## config.mk

```make
export PLATFORM = ihp-sg13g2
export DESIGN_NAME = mips32_test_sequencer
export DESIGN_NICKNAME = d
export VERILOG_FILES = /design/src/rtl/mips32_test_sequencer.sv
export SDC_FILE = /design/constraint.sdc
export NUM_CORES = 1
export LEC_CHECK = 0
export ABC_CLOCK_PERIOD_IN_PS = 1300
export BUFFER_PORTS_ARGS = -buffer_cell sg13g2_buf_1
export CAP_MARGIN = 20
export CELL_PAD_IN_SITES_DETAIL_PLACEMENT = 0
export CELL_PAD_IN_SITES_GLOBAL_PLACEMENT = 1
export CORE_ASPECT_RATIO = 1.5
export CORE_UTILIZATION = 33
export CTS_BUF_LIST = sg13g2_buf_2
export DETAILED_ROUTE_END_ITERATION = 16
export HOLD_SLACK_MARGIN = 0.02
export PLACE_DENSITY_LB_ADDON = 0.1
export SLEW_MARGIN = 20
export SYNTH_ARGS = -nofsm -noshare
export SYNTH_HDL_FRONTEND = slang
export SYNTH_SLANG_ARGS = --single-unit
```

## constraint.sdc

```tcl
create_clock -name clock -period 1.3 [get_ports clock]
set_input_delay 0.195 -clock clock [delete_from_list [all_inputs] [get_ports clock]]
set_output_delay 0.195 -clock clock [all_outputs]
set_load 0.005 [all_outputs]
```

## src/rtl/mips32_test_sequencer.sv

```systemverilog
// Test sequencer for a MIPS32 core. It loads a program into instruction
// memory, runs the core until it reaches a stop PC or a cycle limit, and
// then streams the register file, data memory and a status word out over a
// valid/ready dump port.
module mips32_test_sequencer #(
    parameter int          PROG_DEPTH = 16,
    parameter logic [31:0] STOP_PC    = 32'h0000_0008,
    parameter int          MAX_CYCLES = 1024,
    parameter int          NUM_REGS   = 32,
    parameter int          DMEM_WORDS = 64,
    parameter bit          DUMP_MEM   = 1'b1
) (
    input  logic        clock,
    input  logic        reset_n,
    input  logic        start,
    output logic [15:0] prog_addr,
    input  logic [31:0] prog_data,
    output logic        imem_we,
    output logic [15:0] imem_addr,
    output logic [31:0] imem_wdata,
    output logic        cpu_run,
    input  logic [31:0] cpu_pc,
    output logic [4:0]  rf_raddr,
    input  logic [31:0] rf_rdata,
    output logic [15:0] dm_raddr,
    input  logic [31:0] dm_rdata,
    output logic        dump_valid,
    input  logic        dump_ready,
    output logic [31:0] dump_data,
    output logic [1:0]  dump_tag,
    output logic        busy,
    output logic        done,
    output logic        timeout,
    output logic [31:0] cycle_count
);

    typedef enum logic [2:0] {
        S_IDLE     = 3'd0,
        S_LOAD     = 3'd1,
        S_RUN      = 3'd2,
        S_DUMP_REG = 3'd3,
        S_DUMP_MEM = 3'd4,
        S_STATUS   = 3'd5,
        S_DONE     = 3'd6
    } state_t;

    localparam logic [15:0] PROG_LAST = 16'(PROG_DEPTH - 1);
    localparam logic [4:0]  RF_LAST   = 5'(NUM_REGS - 1);
    localparam logic [15:0] DM_LAST   = 16'(DMEM_WORDS - 1);
    localparam logic [31:0] CYC_LAST  = 32'(MAX_CYCLES - 1);
    localparam logic [31:0] CYC_SAT   = 32'hFFFF_FFFF;

    state_t      state_q, state_d;
    logic [15:0] prog_addr_q, prog_addr_d;
    logic [4:0]  rf_raddr_q, rf_raddr_d;
    logic [15:0] dm_raddr_q, dm_raddr_d;
    logic [31:0] cycle_count_q, cycle_count_d;
    logic        timeout_q, timeout_d;
    // Output flags are registered from the next state so they are clean
    // flop outputs that always agree with state_q.
    logic        imem_we_q, imem_we_d;
    logic        cpu_run_q, cpu_run_d;
    logic        dump_valid_q, dump_valid_d;
    logic        busy_q, busy_d;
    logic        done_q, done_d;
    logic [1:0]  dump_tag_q, dump_tag_d;
    logic        xfer_s;

    assign xfer_s = dump_valid_q && dump_ready;

    // Next-state, index/counter updates and next output flags.
    always_comb begin
        state_d       = state_q;
        prog_addr_d   = prog_addr_q;
        rf_raddr_d    = rf_raddr_q;
        dm_raddr_d    = dm_raddr_q;
        cycle_count_d = cycle_count_q;
        timeout_d     = timeout_q;
        case (state_q)
            S_IDLE, S_DONE: begin
                if (start) begin
                    state_d       = S_LOAD;
                    prog_addr_d   = 16'd0;
                    cycle_count_d = 32'd0;
                    timeout_d     = 1'b0;
                end else begin
                    state_d = state_q;
                end
            end
            S_LOAD: begin
                if (prog_addr_q == PROG_LAST) begin
                    state_d     = S_RUN;
                    prog_addr_d = 16'd0;
                end else begin
                    prog_addr_d = prog_addr_q + 16'd1;
                end
            end
            S_RUN: begin
                // The cycle that sees the stop PC is still counted.
                cycle_count_d = (cycle_count_q == CYC_SAT) ? cycle_count_q
                                                           : cycle_count_q + 32'd1;
                if (cpu_pc == STOP_PC) begin
                    state_d = S_DUMP_REG;
                end else if (cycle_count_q == CYC_LAST) begin
                    timeout_d = 1'b1;
                    state_d   = S_DUMP_REG;
                end else begin
                    state_d = S_RUN;
                end
            end
            S_DUMP_REG: begin
                if (xfer_s) begin
                    if (rf_raddr_q == RF_LAST) begin
                        rf_raddr_d = 5'd0;
                        state_d    = DUMP_MEM ? S_DUMP_MEM : S_STATUS;
                    end else begin
                        rf_raddr_d = rf_raddr_q + 5'd1;
                    end
                end else begin
                    rf_raddr_d = rf_raddr_q;
                end
            end
            S_DUMP_MEM: begin
                if (xfer_s) begin
                    if (dm_raddr_q == DM_LAST) begin
                        dm_raddr_d = 16'd0;
                        state_d    = S_STATUS;
                    end else begin
                        dm_raddr_d = dm_raddr_q + 16'd1;
                    end
                end else begin
                    dm_raddr_d = dm_raddr_q;
                end
            end
            S_STATUS: begin
                if (xfer_s) begin
                    state_d = S_DONE;
                end else begin
                    state_d = S_STATUS;
                end
            end
            default: state_d = S_IDLE;
        endcase

        imem_we_d    = (state_d == S_LOAD);
        cpu_run_d    = (state_d == S_RUN);
        dump_valid_d = (state_d == S_DUMP_REG) || (state_d == S_DUMP_MEM) ||
                       (state_d == S_STATUS);
        busy_d       = (state_d != S_IDLE) && (state_d != S_DONE);
        done_d       = (state_d == S_DONE);
        case (state_d)
            S_DUMP_MEM: dump_tag_d = 2'd1;
            S_STATUS:   dump_tag_d = 2'd2;
            default:    dump_tag_d = 2'd0;
        endcase
    end

    // State, indices, counters and registered output flags.
    always_ff @(posedge clock or negedge reset_n) begin
        if (!reset_n) begin
            state_q       <= S_IDLE;
            prog_addr_q   <= 16'd0;
            rf_raddr_q    <= 5'd0;
            dm_raddr_q    <= 16'd0;
            cycle_count_q <= 32'd0;
            timeout_q     <= 1'b0;
            imem_we_q     <= 1'b0;
            cpu_run_q     <= 1'b0;
            dump_valid_q  <= 1'b0;
            busy_q        <= 1'b0;
            done_q        <= 1'b0;
            dump_tag_q    <= 2'd0;
        end else begin
            state_q       <= state_d;
            prog_addr_q   <= prog_addr_d;
            rf_raddr_q    <= rf_raddr_d;
            dm_raddr_q    <= dm_raddr_d;
            cycle_count_q <= cycle_count_d;
            timeout_q     <= timeout_d;
            imem_we_q     <= imem_we_d;
            cpu_run_q     <= cpu_run_d;
            dump_valid_q  <= dump_valid_d;
            busy_q        <= busy_d;
            done_q        <= done_d;
            dump_tag_q    <= dump_tag_d;
        end
    end

    // Dump payload follows the combinational read ports; indices only move
    // on a transfer, so the word is stable while the sink stalls.
    always_comb begin
        case (state_q)
            S_DUMP_REG: dump_data = rf_rdata;
            S_DUMP_MEM: dump_data = dm_rdata;
            S_STATUS:   dump_data = {timeout_q, cycle_count_q[30:0]};
            default:    dump_data = 32'd0;
        endcase
    end

    assign prog_addr   = prog_addr_q;
    assign imem_addr   = prog_addr_q;
    assign imem_wdata  = prog_data;
    assign imem_we     = imem_we_q;
    assign cpu_run     = cpu_run_q;
    assign rf_raddr    = rf_raddr_q;
    assign dm_raddr    = dm_raddr_q;
    assign dump_valid  = dump_valid_q;
    assign dump_tag    = dump_tag_q;
    assign busy        = busy_q;
    assign done        = done_q;
    assign timeout     = timeout_q;
    assign cycle_count = cycle_count_q;

endmodule

```

==> impl_metrics.toml, run 1 <==
[global_route]
grtUsageTotal = 0.09224
grt_pass1_wl_mm = 43.71
grt_pass1_vias = 5996
gr-total-overflow = 0
antenna_found_initial = 0
grt_max_degree = 17

[final_layout]
multi_input_area_um2 = 4364
layout.nets = 1149
regArea_um2 = 3928
layout-drive-gt1-share = 0.1942
syn_to_final_growth_pct = 35.93
diodes = 0
post-route-cell-area_um2 = 12890
fill_cells = 1838

[sta]
fin_crit_sh = 1.119
hold_viol_final = 0
drv_slew = 0
slew_headroom = 0.8843
finalWorstSetupSlack_ns = -0.1553
fmax_mhz = 687.1
finalSetupViolCount = 57
finClkSkew_ns = 0.01991
min_period_ns = 1.455
timing.setup.tns_ns = -4.916
rsz0062_at_grt = "yes"
fanout_violations = 1
worst_slew_pin_slew_ns = 0.2902

[detailed_routing]
viasPerCell = 5.747
ant_nets = 0
firstDrtPassIters = 5
wl_metal2_mm = 16.39
wl_per_cell_um = 28.21
drcViolationCount = 0
dr_total_vias = 5919
routed_wl_mm = 29.06
drt_first_iter_violations = 411
wl_metal3_mm = 11.45
wl_metal4_mm = 1.210

[run]
timing.max_cap.violations = 0

[power_and_ir_drop]
power_density_nw_per_um2 = 587.0
leakagePower_nw = 997.6
peakVddDrop_uv = 5779

[die]
dieArea_um2 = 42070
die_h_um = 242.6
dieWidth_um = 173.4
tapCellCount = 0
start_util = 0.3373
core_area_um2 = 28120
io_pins = 289
row_count = 54

[clocking]
cts_sinks = 80
cts_buffers = 17
clock_tree.root_cell = "buf_2"
tritoncts = "built"
clk_path_buf_depth = 2
clk_latency_ns = 0.35
clk_pin_slew_ns = 0.08
htree_levels = 4
hold_buffers = 0

[worst_hold_path]
hp-class = "in -> async"

[setup_path]
r2r_slack_ns = -0.07
cp.depth = 8
crit_path_top_delay_cell = "dfrbpq_2"
endpoint_kind = "output pin"
path_class = "reg -> out"
worstPathRequired_ns = 1.11
slowest_delay_ns = 0.22
startpoint_type = "flip-flop"
crit_path_max_fanout = 5
path_delay_family = "buffers and inverters"
path_buf_inv = 5
cp.arrival_ns = 1.26
r2r_cells = 9
path_cells = "nor2b_2 > buf_8 > buf_2 > a22oi_1 > inv_1 > a22oi_1 > inv_1 > buf_2"

[logic_synthesis]
ys_ff_latch = 80
ys_warn_count = 1
yosysMostFrequentCell = "dfrbpq_1"
syn-cell-area_um2 = 9484
ys_top_cells_by_count = "dfrbpq_1 (80), inv_1 (79), buf_1 (78)"
synthTopCellsByArea = "dfrbpq_1 (41%), a22oi_1 (8.1%), o21ai_1 (6.1%)"
yosysTopAreaCell = "dfrbpq_1"
syn_avg_cell_area_um2 = 14.13
yosysUniqueCellTypes = 32
synth_top_area_share = 0.4134
ys.flop_type = "dfrbpq_1"
syn-num-nets = 803
syn_inst = 671
seq_area_frac_synth = 0.4134

[placement]
place.gp.congestion = 0.6201
dpl_worst_slack_ns = -0.1232
hpwl_mm = 23.92
port_buffers = 224
placed_cell_area_um2 = 11690

[outcome]
violations = "fanout limit, setup timing"
status = "complete, but fails checks"
[metal layers]
| metal | GRT usage | up-vias | share of wire |
|---|---|---|---|
| Metal5 | 0 | - | 0 |
| Metal4 | 0.004231 | 0 | 0.042 |
| Metal3 | 0.1254 | 192 | 0.39 |
| Metal2 | 0.2566 | 2678 | 0.56 |
| Metal1 | - | 3049 | - |
[final cells by class]
| class | count | share of cell area |
|---|---|---|
| Clock buffer | 32 | 0.02252 |
| Sequential cell | 80 | 0.3047 |
| Multi-Input combinational cell | 411 | 0.3385 |
| Inverter | 79 | 0.03336 |
| Timing Repair Buffer | 428 | 0.3009 |
[power by group]
group / total [mW] / internal (mW) / switching, mW
logic: 2.55 / 1.19 / 1.36
registers: 3.92 / 3.77 / 0.149
clock network: 1.10 / 0.473 / 0.624
total: 7.57 / 5.43 / 2.13
[registers in the layout, summed over array words and instances (netlist names)]
| signal | cells |
|---|---|
| cycle_count | 32 |
| dm_raddr | 16 |
| imem_addr | 16 |
| rf_raddr | 5 |
| state_q | 3 |
| dump_tag | 2 |
| busy | 1 |
| cpu_run | 1 |
| done | 1 |
| dump_valid | 1 |
| imem_we | 1 |
| timeout | 1 |
[final timing paths]
kind / start / to
worst max register to register: state_q[1] / cycle_count[25]
min in group clock: start / done
worst max-delay path: state_q[1] / dump_data[1]
max in group asynchronous: reset_n / cycle_count[22]
worst min-delay path: reset_n / cycle_count[27]
worst min register to register: dm_raddr[15] / dm_raddr[15]
[per-stage QoR]
stage / utilization / std cells / hold slack (ns) / power [mW]
after global routing: 0.4584 / 1030 / 0.1275 / 8.005
final: 0.4584 / 1030 / 0.1804 / 7.567
after floorplan: - / 671 / 0.2764 / 5.277
after detailed placement: 0.4156 / 969 / 0.2887 / 6.193
after global placement: 0.4156 / 969 / 0.2822 / 6.178
after CTS: 0.4444 / 1014 / 0.1412 / 7.511
[repair_timing]
action                                 4_1_cts  5_1_grt
setup buffers                               13       21
setup endpoints to repair                   69       88
gates resized for setup                     81       53
pin swaps                                   24       35
cloned                                       0        0
endpoints found under the hold margin        0        0
[cell families after synthesis]
group / share of synthesized area
AOI/OAI and AO/OA: 0.1798
buffers and inverters: 0.1493
xor gates and xnor gates: 0.03980
and+or+nand+nor: 0.2178
DFF: 0.4134
[cells in the final DEF, fill, tap and decap left out, types with 2 or more instances in the layout]
cell type	synthesis	final
buf_1	78	321
buf_2	9	101
inv_1	79	79
dfrbpq_1	80	75
a22oi_1	71	71
o21ai_1	64	64
nand3_1	32	32
nand2_1	33	30
a21oi_1	32	29
buf_8	8	24
nor2_2	6	20
nor2_1	33	19
xnor2_1	17	17
nor4_1	25	16
nand4_1	15	15
and2_1	15	14
nor4_2	4	13
and4_1	10	9
nand2_2	6	9
xor2_1	9	9
buf_4	4	9
nor3_1	9	7
and3_1	7	6
a21o_1	5	5
dfrbpq_2	0	5
buf_16	2	5
nor2b_2	0	4
nand2b_1	4	3
a21oi_2	0	3
nor2b_1	6	2
nand3b_1	2	2
or2_1	2	2
nand2b_2	1	2
or4_1	2	2
nor3_2	0	2
Note: power is estimated with default switching activity, not from simulation.
==> inputs of run 2 (changes only) <==
--- a/config.mk
+++ b/config.mk
@@ -15,7 +15,7 @@
 export CTS_BUF_LIST = sg13g2_buf_2
 export DETAILED_ROUTE_END_ITERATION = 16
 export HOLD_SLACK_MARGIN = 0.02
-export PLACE_DENSITY_LB_ADDON = 0.1
+export PLACE_DENSITY = 0.77
 export SLEW_MARGIN = 20
 export SYNTH_ARGS = -nofsm -noshare
 export SYNTH_HDL_FRONTEND = slang
==> impl_metrics.toml, run 2 (synthesis results as in run 1) <==
[sta]
slew_headroom = 0.8781
worst_slew_pin_slew_ns = 0.3057
finalSetupViolCount = 58
hold_viol_final = 0
fmax_mhz = 666.1
finalWorstSetupSlack_ns = -0.2012
fin_crit_sh = 1.155
fanout_violations = 1
whs_ns = 0.1782
drv_slew = 0
timing.setup.tns_ns = -7.254
finClkSkew_ns = 0.01843
rsz0062_at_grt = "yes"
min_period_ns = 1.501

[clocking]
cts_buffers = 17
clk_latency_ns = 0.35
htree_levels = 4
tritoncts = "built"
clk_pin_slew_ns = 0.08
clock_tree.root_cell = "buf_2"
clk_path_buf_depth = 2
hold_buffers = 0
cts_sinks = 80

[power_and_ir_drop]
power_density_nw_per_um2 = 583.6
peakVddDrop_uv = 5331
fin_total_pwr_mw = 7.457
leakagePower_nw = 1016

[detailed_routing]
wl_metal3_mm = 10.45
dr.max_layer_used = "Metal4"
dr_total_vias = 5745
drcViolationCount = 0
viasPerCell = 5.561
firstDrtPassIters = 4
wl_metal4_um = 665
wl_metal2_mm = 15.84
drt_first_iter_violations = 272
wl_per_cell_um = 26.09
routed_wl_mm = 26.96
ant_nets = 0

[outcome]
status = "complete, but fails checks"
violations = "fanout limit, setup timing"

[final_layout]
syn_to_final_growth_pct = 34.72
stdcell_count = 1033
final_common_cell = "buf_1"
largest_register_ffs = 32
diodes = 0
layout.nets = 1152
final_cell_mix = "buf_1 (331), buf_2 (93), inv_1 (79)"
layout-drive-gt1-share = 0.1742

[die]
core_area_um2 = 28120
row_count = 54
tapCellCount = 0
die_h_um = 242.6
dieWidth_um = 173.4
dieArea_um2 = 42070
start_util = 0.3373
io_pins = 289

[setup_path]
cp.arrival_ns = 1.31
slowest_delay_ns = 0.21
path_cells = "buf_2 > nand2b_2 > buf_2 > nor2_2 > buf_8 > buf_8 > a22oi_1 > inv_1 > buf_2"
startpoint_type = "flip-flop"
path_class = "reg -> out"
path_delay_family = "buffers and inverters"
worstPathRequired_ns = 1.11
crit_top_cell = "buf_2"
crit_path_top_delay_cell = "dfrbpq_2"
path_buf_inv = 6
crit_path_max_fanout = 8
endpoint_kind = "output pin"

[run]
timing.max_cap.violations = 0

[placement]
placed_cells = 981
port_buffers = 224
place.gp.congestion = 0.5728
hpwl_mm = 22.09

[global_route]
gr-total-overflow = 0
antenna_found_initial = 0
grtUsageTotal = 0.08574
grt_pass1_wl_mm = 40.83
grt_max_degree = 17
grt_pass1_vias = 5789

[worst_hold_path]
hp-class = "in -> reg"
-- run 2: cell count changes in the layout (fill, tap and decap cells not counted), moves of 3 or more --
cell	change
buf_1	+10
nor2_2	-8
buf_2	-8
buf_4	+3
nor2_1	+8
-- run 2: repair_timing --
| item | CTS | global route |
|---|---|---|
| pin swaps | 36 | 8 |
| setup endpoints to repair | 55 | 90 |
| setup buffers | 9 | 11 |
| endpoints found under the hold margin | 0 | 0 |
| gates resized for setup | 65 | 42 |
-- run 2: final cells by class --
type / instances / area [um^2]
clock buffer: 32 / 290.3
fill: 1795 / 15340
inverter: 79 / 430.0
multi-input combinational: 411 / 4295
sequential: 80 / 3930
timing repair buffer: 431 / 3832
-- run 2: report_power, final --
part | internal [mW] | total, mW | switching (mW)
clock | 0.473 | 1.07 | 0.594
sequential | 3.78 | 3.93 | 0.153
combinational | 1.15 | 2.46 | 1.31
-- run 2: through the flow --
stage	area, um^2	setup slack, ns	utilization
6_report	12780	-0.2012	0.4544
5_1_grt	12780	-0.3587	0.4544
4_1_cts	12480	-0.2333	0.4437
3_5_place_dp	11790	-0.04670	0.4193
3_3_place_gp	11790	-0.03390	0.4193
2_1_floorplan	9502	-0.1269	-
-- run 2: worst min-delay path, stage by stage --
cell and delay [ns]:
buf_1 0.06, nand2_1 0.06, nor4_2 0.06, buf_1 0.08
xnor2_1 0.05
-- run 2: worst paths after layout --
kind	startpoint	endpoint	slack (ns)	cells past startpoint
worst max-delay path	state_q[1]	dump_data[24]	-0.20	9
min in group asynchronous	reset_n	imem_addr[15]	0.32	2
max in group asynchronous	reset_n	cycle_count[0]	0.68	3
worst max register to register	state_q[1]	cycle_count[19]	-0.07	9
worst min-delay path	dump_ready	dm_raddr[3]	0.18	5
worst min register to register	rf_raddr[3]	rf_raddr[3]	0.30	1
-- run 2: per-layer routing --
metal / GRT usage / up-vias
Metal1: - / 3044
Metal2: 0.2401 / 2594
Metal3: 0.1169 / 107
Metal4: 0.001844 / 0
Metal5: 0 / -
==> inputs of run 3 (changes only) <==
--- a/config.mk
+++ b/config.mk
@@ -6,14 +6,14 @@
 export NUM_CORES = 1
 export LEC_CHECK = 0
 export ABC_CLOCK_PERIOD_IN_PS = 1300
-export BUFFER_PORTS_ARGS = -buffer_cell sg13g2_buf_1
 export CAP_MARGIN = 20
 export CELL_PAD_IN_SITES_DETAIL_PLACEMENT = 0
 export CELL_PAD_IN_SITES_GLOBAL_PLACEMENT = 1
 export CORE_ASPECT_RATIO = 1.5
-export CORE_UTILIZATION = 33
+export CORE_UTILIZATION = 43
 export CTS_BUF_LIST = sg13g2_buf_2
 export DETAILED_ROUTE_END_ITERATION = 16
+export DONT_BUFFER_PORTS = 1
 export HOLD_SLACK_MARGIN = 0.02
 export PLACE_DENSITY = 0.77
 export SLEW_MARGIN = 20
==> constraint.sdc (replaced) <==
create_clock -name clock -period 1.3 [get_ports clock]
set_input_delay 0.39 -clock clock [delete_from_list [all_inputs] [get_ports clock]]
set_output_delay 0.39 -clock clock [all_outputs]
set_load 0.005 [all_outputs]
==> impl_metrics.toml, run 3 (synthesis results as in run 1) <==
[clocking]
cts_sinks = 80
clk_pin_slew_ns = 0.08
hold_buffers = 0
htree_levels = 4
cts_buffers = 17
clk_path_buf_depth = 2
clk_latency_ns = 0.34
tritoncts = "built"
clock_tree.root_cell = "buf_2"

[global_route]
grt_pass1_vias = 5011
antenna_found_initial = 0
grt_max_degree = 81
grtUsageTotal = 0.09419
grt_pass1_wl_mm = 36.32
gr-total-overflow = 0

[power_and_ir_drop]
power_density_nw_per_um2 = 657.9
peakVddDrop_uv = 8578
fin_total_pwr_mw = 7.200
leakagePower_nw = 716.1

[sta]
whs_ns = 0.1542
worst_slew_pin_slew_ns = 0.2361
drv_slew = 0
rsz0062_at_grt = "yes"
finClkSkew_ns = 0.01962
slew_headroom = 0.9058
hold_viol_final = 0
finalSetupViolCount = 73
fanout_violations = 1
finalWorstSetupSlack_ns = -0.3149
fmax_mhz = 619.2
min_period_ns = 1.615
fin_crit_sh = 1.242

[setup_path]
cp-endpoint = "dump_data[13]"
startpoint_type = "flip-flop"
worstPathRequired_ns = 0.91
crit_path_max_fanout = 6
endpoint_kind = "output pin"
cp.arrival_ns = 1.22
worstReg2RegStart = "state_q[1]"
r2r_cells = 9
r2r-end = "cycle_count[19]"
critPathLaunch = "state_q[1]"
path_class = "reg -> out"
r2r_slack_ns = -0.07

[final_layout]
final_common_cell = "buf_1"
largest_register_ffs = 32
final_cell_mix = "buf_1 (124), inv_1 (79), dfrbpq_1 (74)"
diodes = 0
layout.nets = 907
layout-drive-gt1-share = 0.1891
syn_to_final_growth_pct = 15.38

[die]
die_h_um = 216.9
dieWidth_um = 156.3
tapCellCount = 0
dieArea_um2 = 33890
io_pins = 289
row_count = 47
core_area_um2 = 21490
start_util = 0.4413

[placement]
place.gp.congestion = 0.6058
port_buffers = 0
dpl_worst_slack_ns = -0.1059
hpwl_mm = 18.89

[detailed_routing]
dr_total_vias = 5125
drcViolationCount = 0
wl_metal3_mm = 9.599
viasPerCell = 6.504
firstDrtPassIters = 4
ant_nets = 0
wl_metal2_mm = 13.88
drt_first_iter_violations = 350
wl_metal4_um = 913
wl_per_cell_um = 30.95
routed_wl_mm = 24.39
dr.max_layer_used = "Metal4"

[worst_hold_path]
hp-class = "in -> async"

[outcome]
status = "complete, but fails checks"
violations = "fanout limit, setup timing"

[run]
timing.max_cap.violations = 0
-- run 3: changes by cell type in the layout (fill, tap and decap cells not counted), moves of 3 or more --
cell    delta
and4_2     +3
buf_1    -207
and4_1     -3
nor2_2     +6
buf_4      -3
nor2_1     -6
buf_2     -35
-- run 3: how the worst min path moves through the flow --
stage,endpoint,from,cells after the start
5_1_grt,cycle_count[4],reset_n,0
3_3_place_gp,rf_raddr[3],rf_raddr[3],1
3_5_place_dp,dm_raddr[15],dm_raddr[15],1
6_report,cycle_count[4],reset_n,0
4_1_cts,cycle_count[4],reset_n,0
2_1_floorplan,rf_raddr[3],rf_raddr[3],1
-- run 3: worst max-delay path, stage by stage, from the launching register on --
cell and delay [ns]:
dfrbpq_2 0.21, buf_2 0.10, nand2b_1 0.11, nor2_2 0.12, buf_8 0.11, buf_4 0.10
a22oi_1 0.07, inv_1 0.06
-- run 3: routing by layer --
metal   vias to the layer above  global-route usage
Metal2                     2388              0.2534
Metal5                        -                   0
Metal4                        0            0.002846
Metal3                      182              0.1321
Metal1                     2555                   -
-- run 3: where the power goes --
part	switching, mW	internal [mW]	total, mW
sequential	0.174	3.78	3.95
clock	0.604	0.473	1.08
combinational	1.19	0.978	2.17
total	1.97	5.23	7.20
-- run 3: repair_timing --
action	in CTS	in global routing
gates cloned	0	0
endpoints found under the setup margin	76	97
gates resized for setup	71	14
pin swaps	44	12
setup buffers	23	9
-- run 3: cell type report --
type / count / area (um^2)
fill: 1260 / 10550
multi-input combinational: 411 / 4324
sequential: 80 / 3930
timing repair buffer: 186 / 1969
inverter: 79 / 430.0
clock buffer: 32 / 290.3
-- run 3: metrics by stage --
stage / utilization / area [um^2] / TNS, ns / cells
final: 0.5092 / 10940 / -10.83 / 788
after global routing: 0.5092 / 10940 / -19.09 / 788
after CTS: 0.5035 / 10820 / -13.68 / 780
after detailed placement: 0.4613 / 9914 / -4.320 / 725
after global placement: 0.4613 / 9914 / -2.370 / 725
after floorplan: - / 9517 / -2.666 / 671
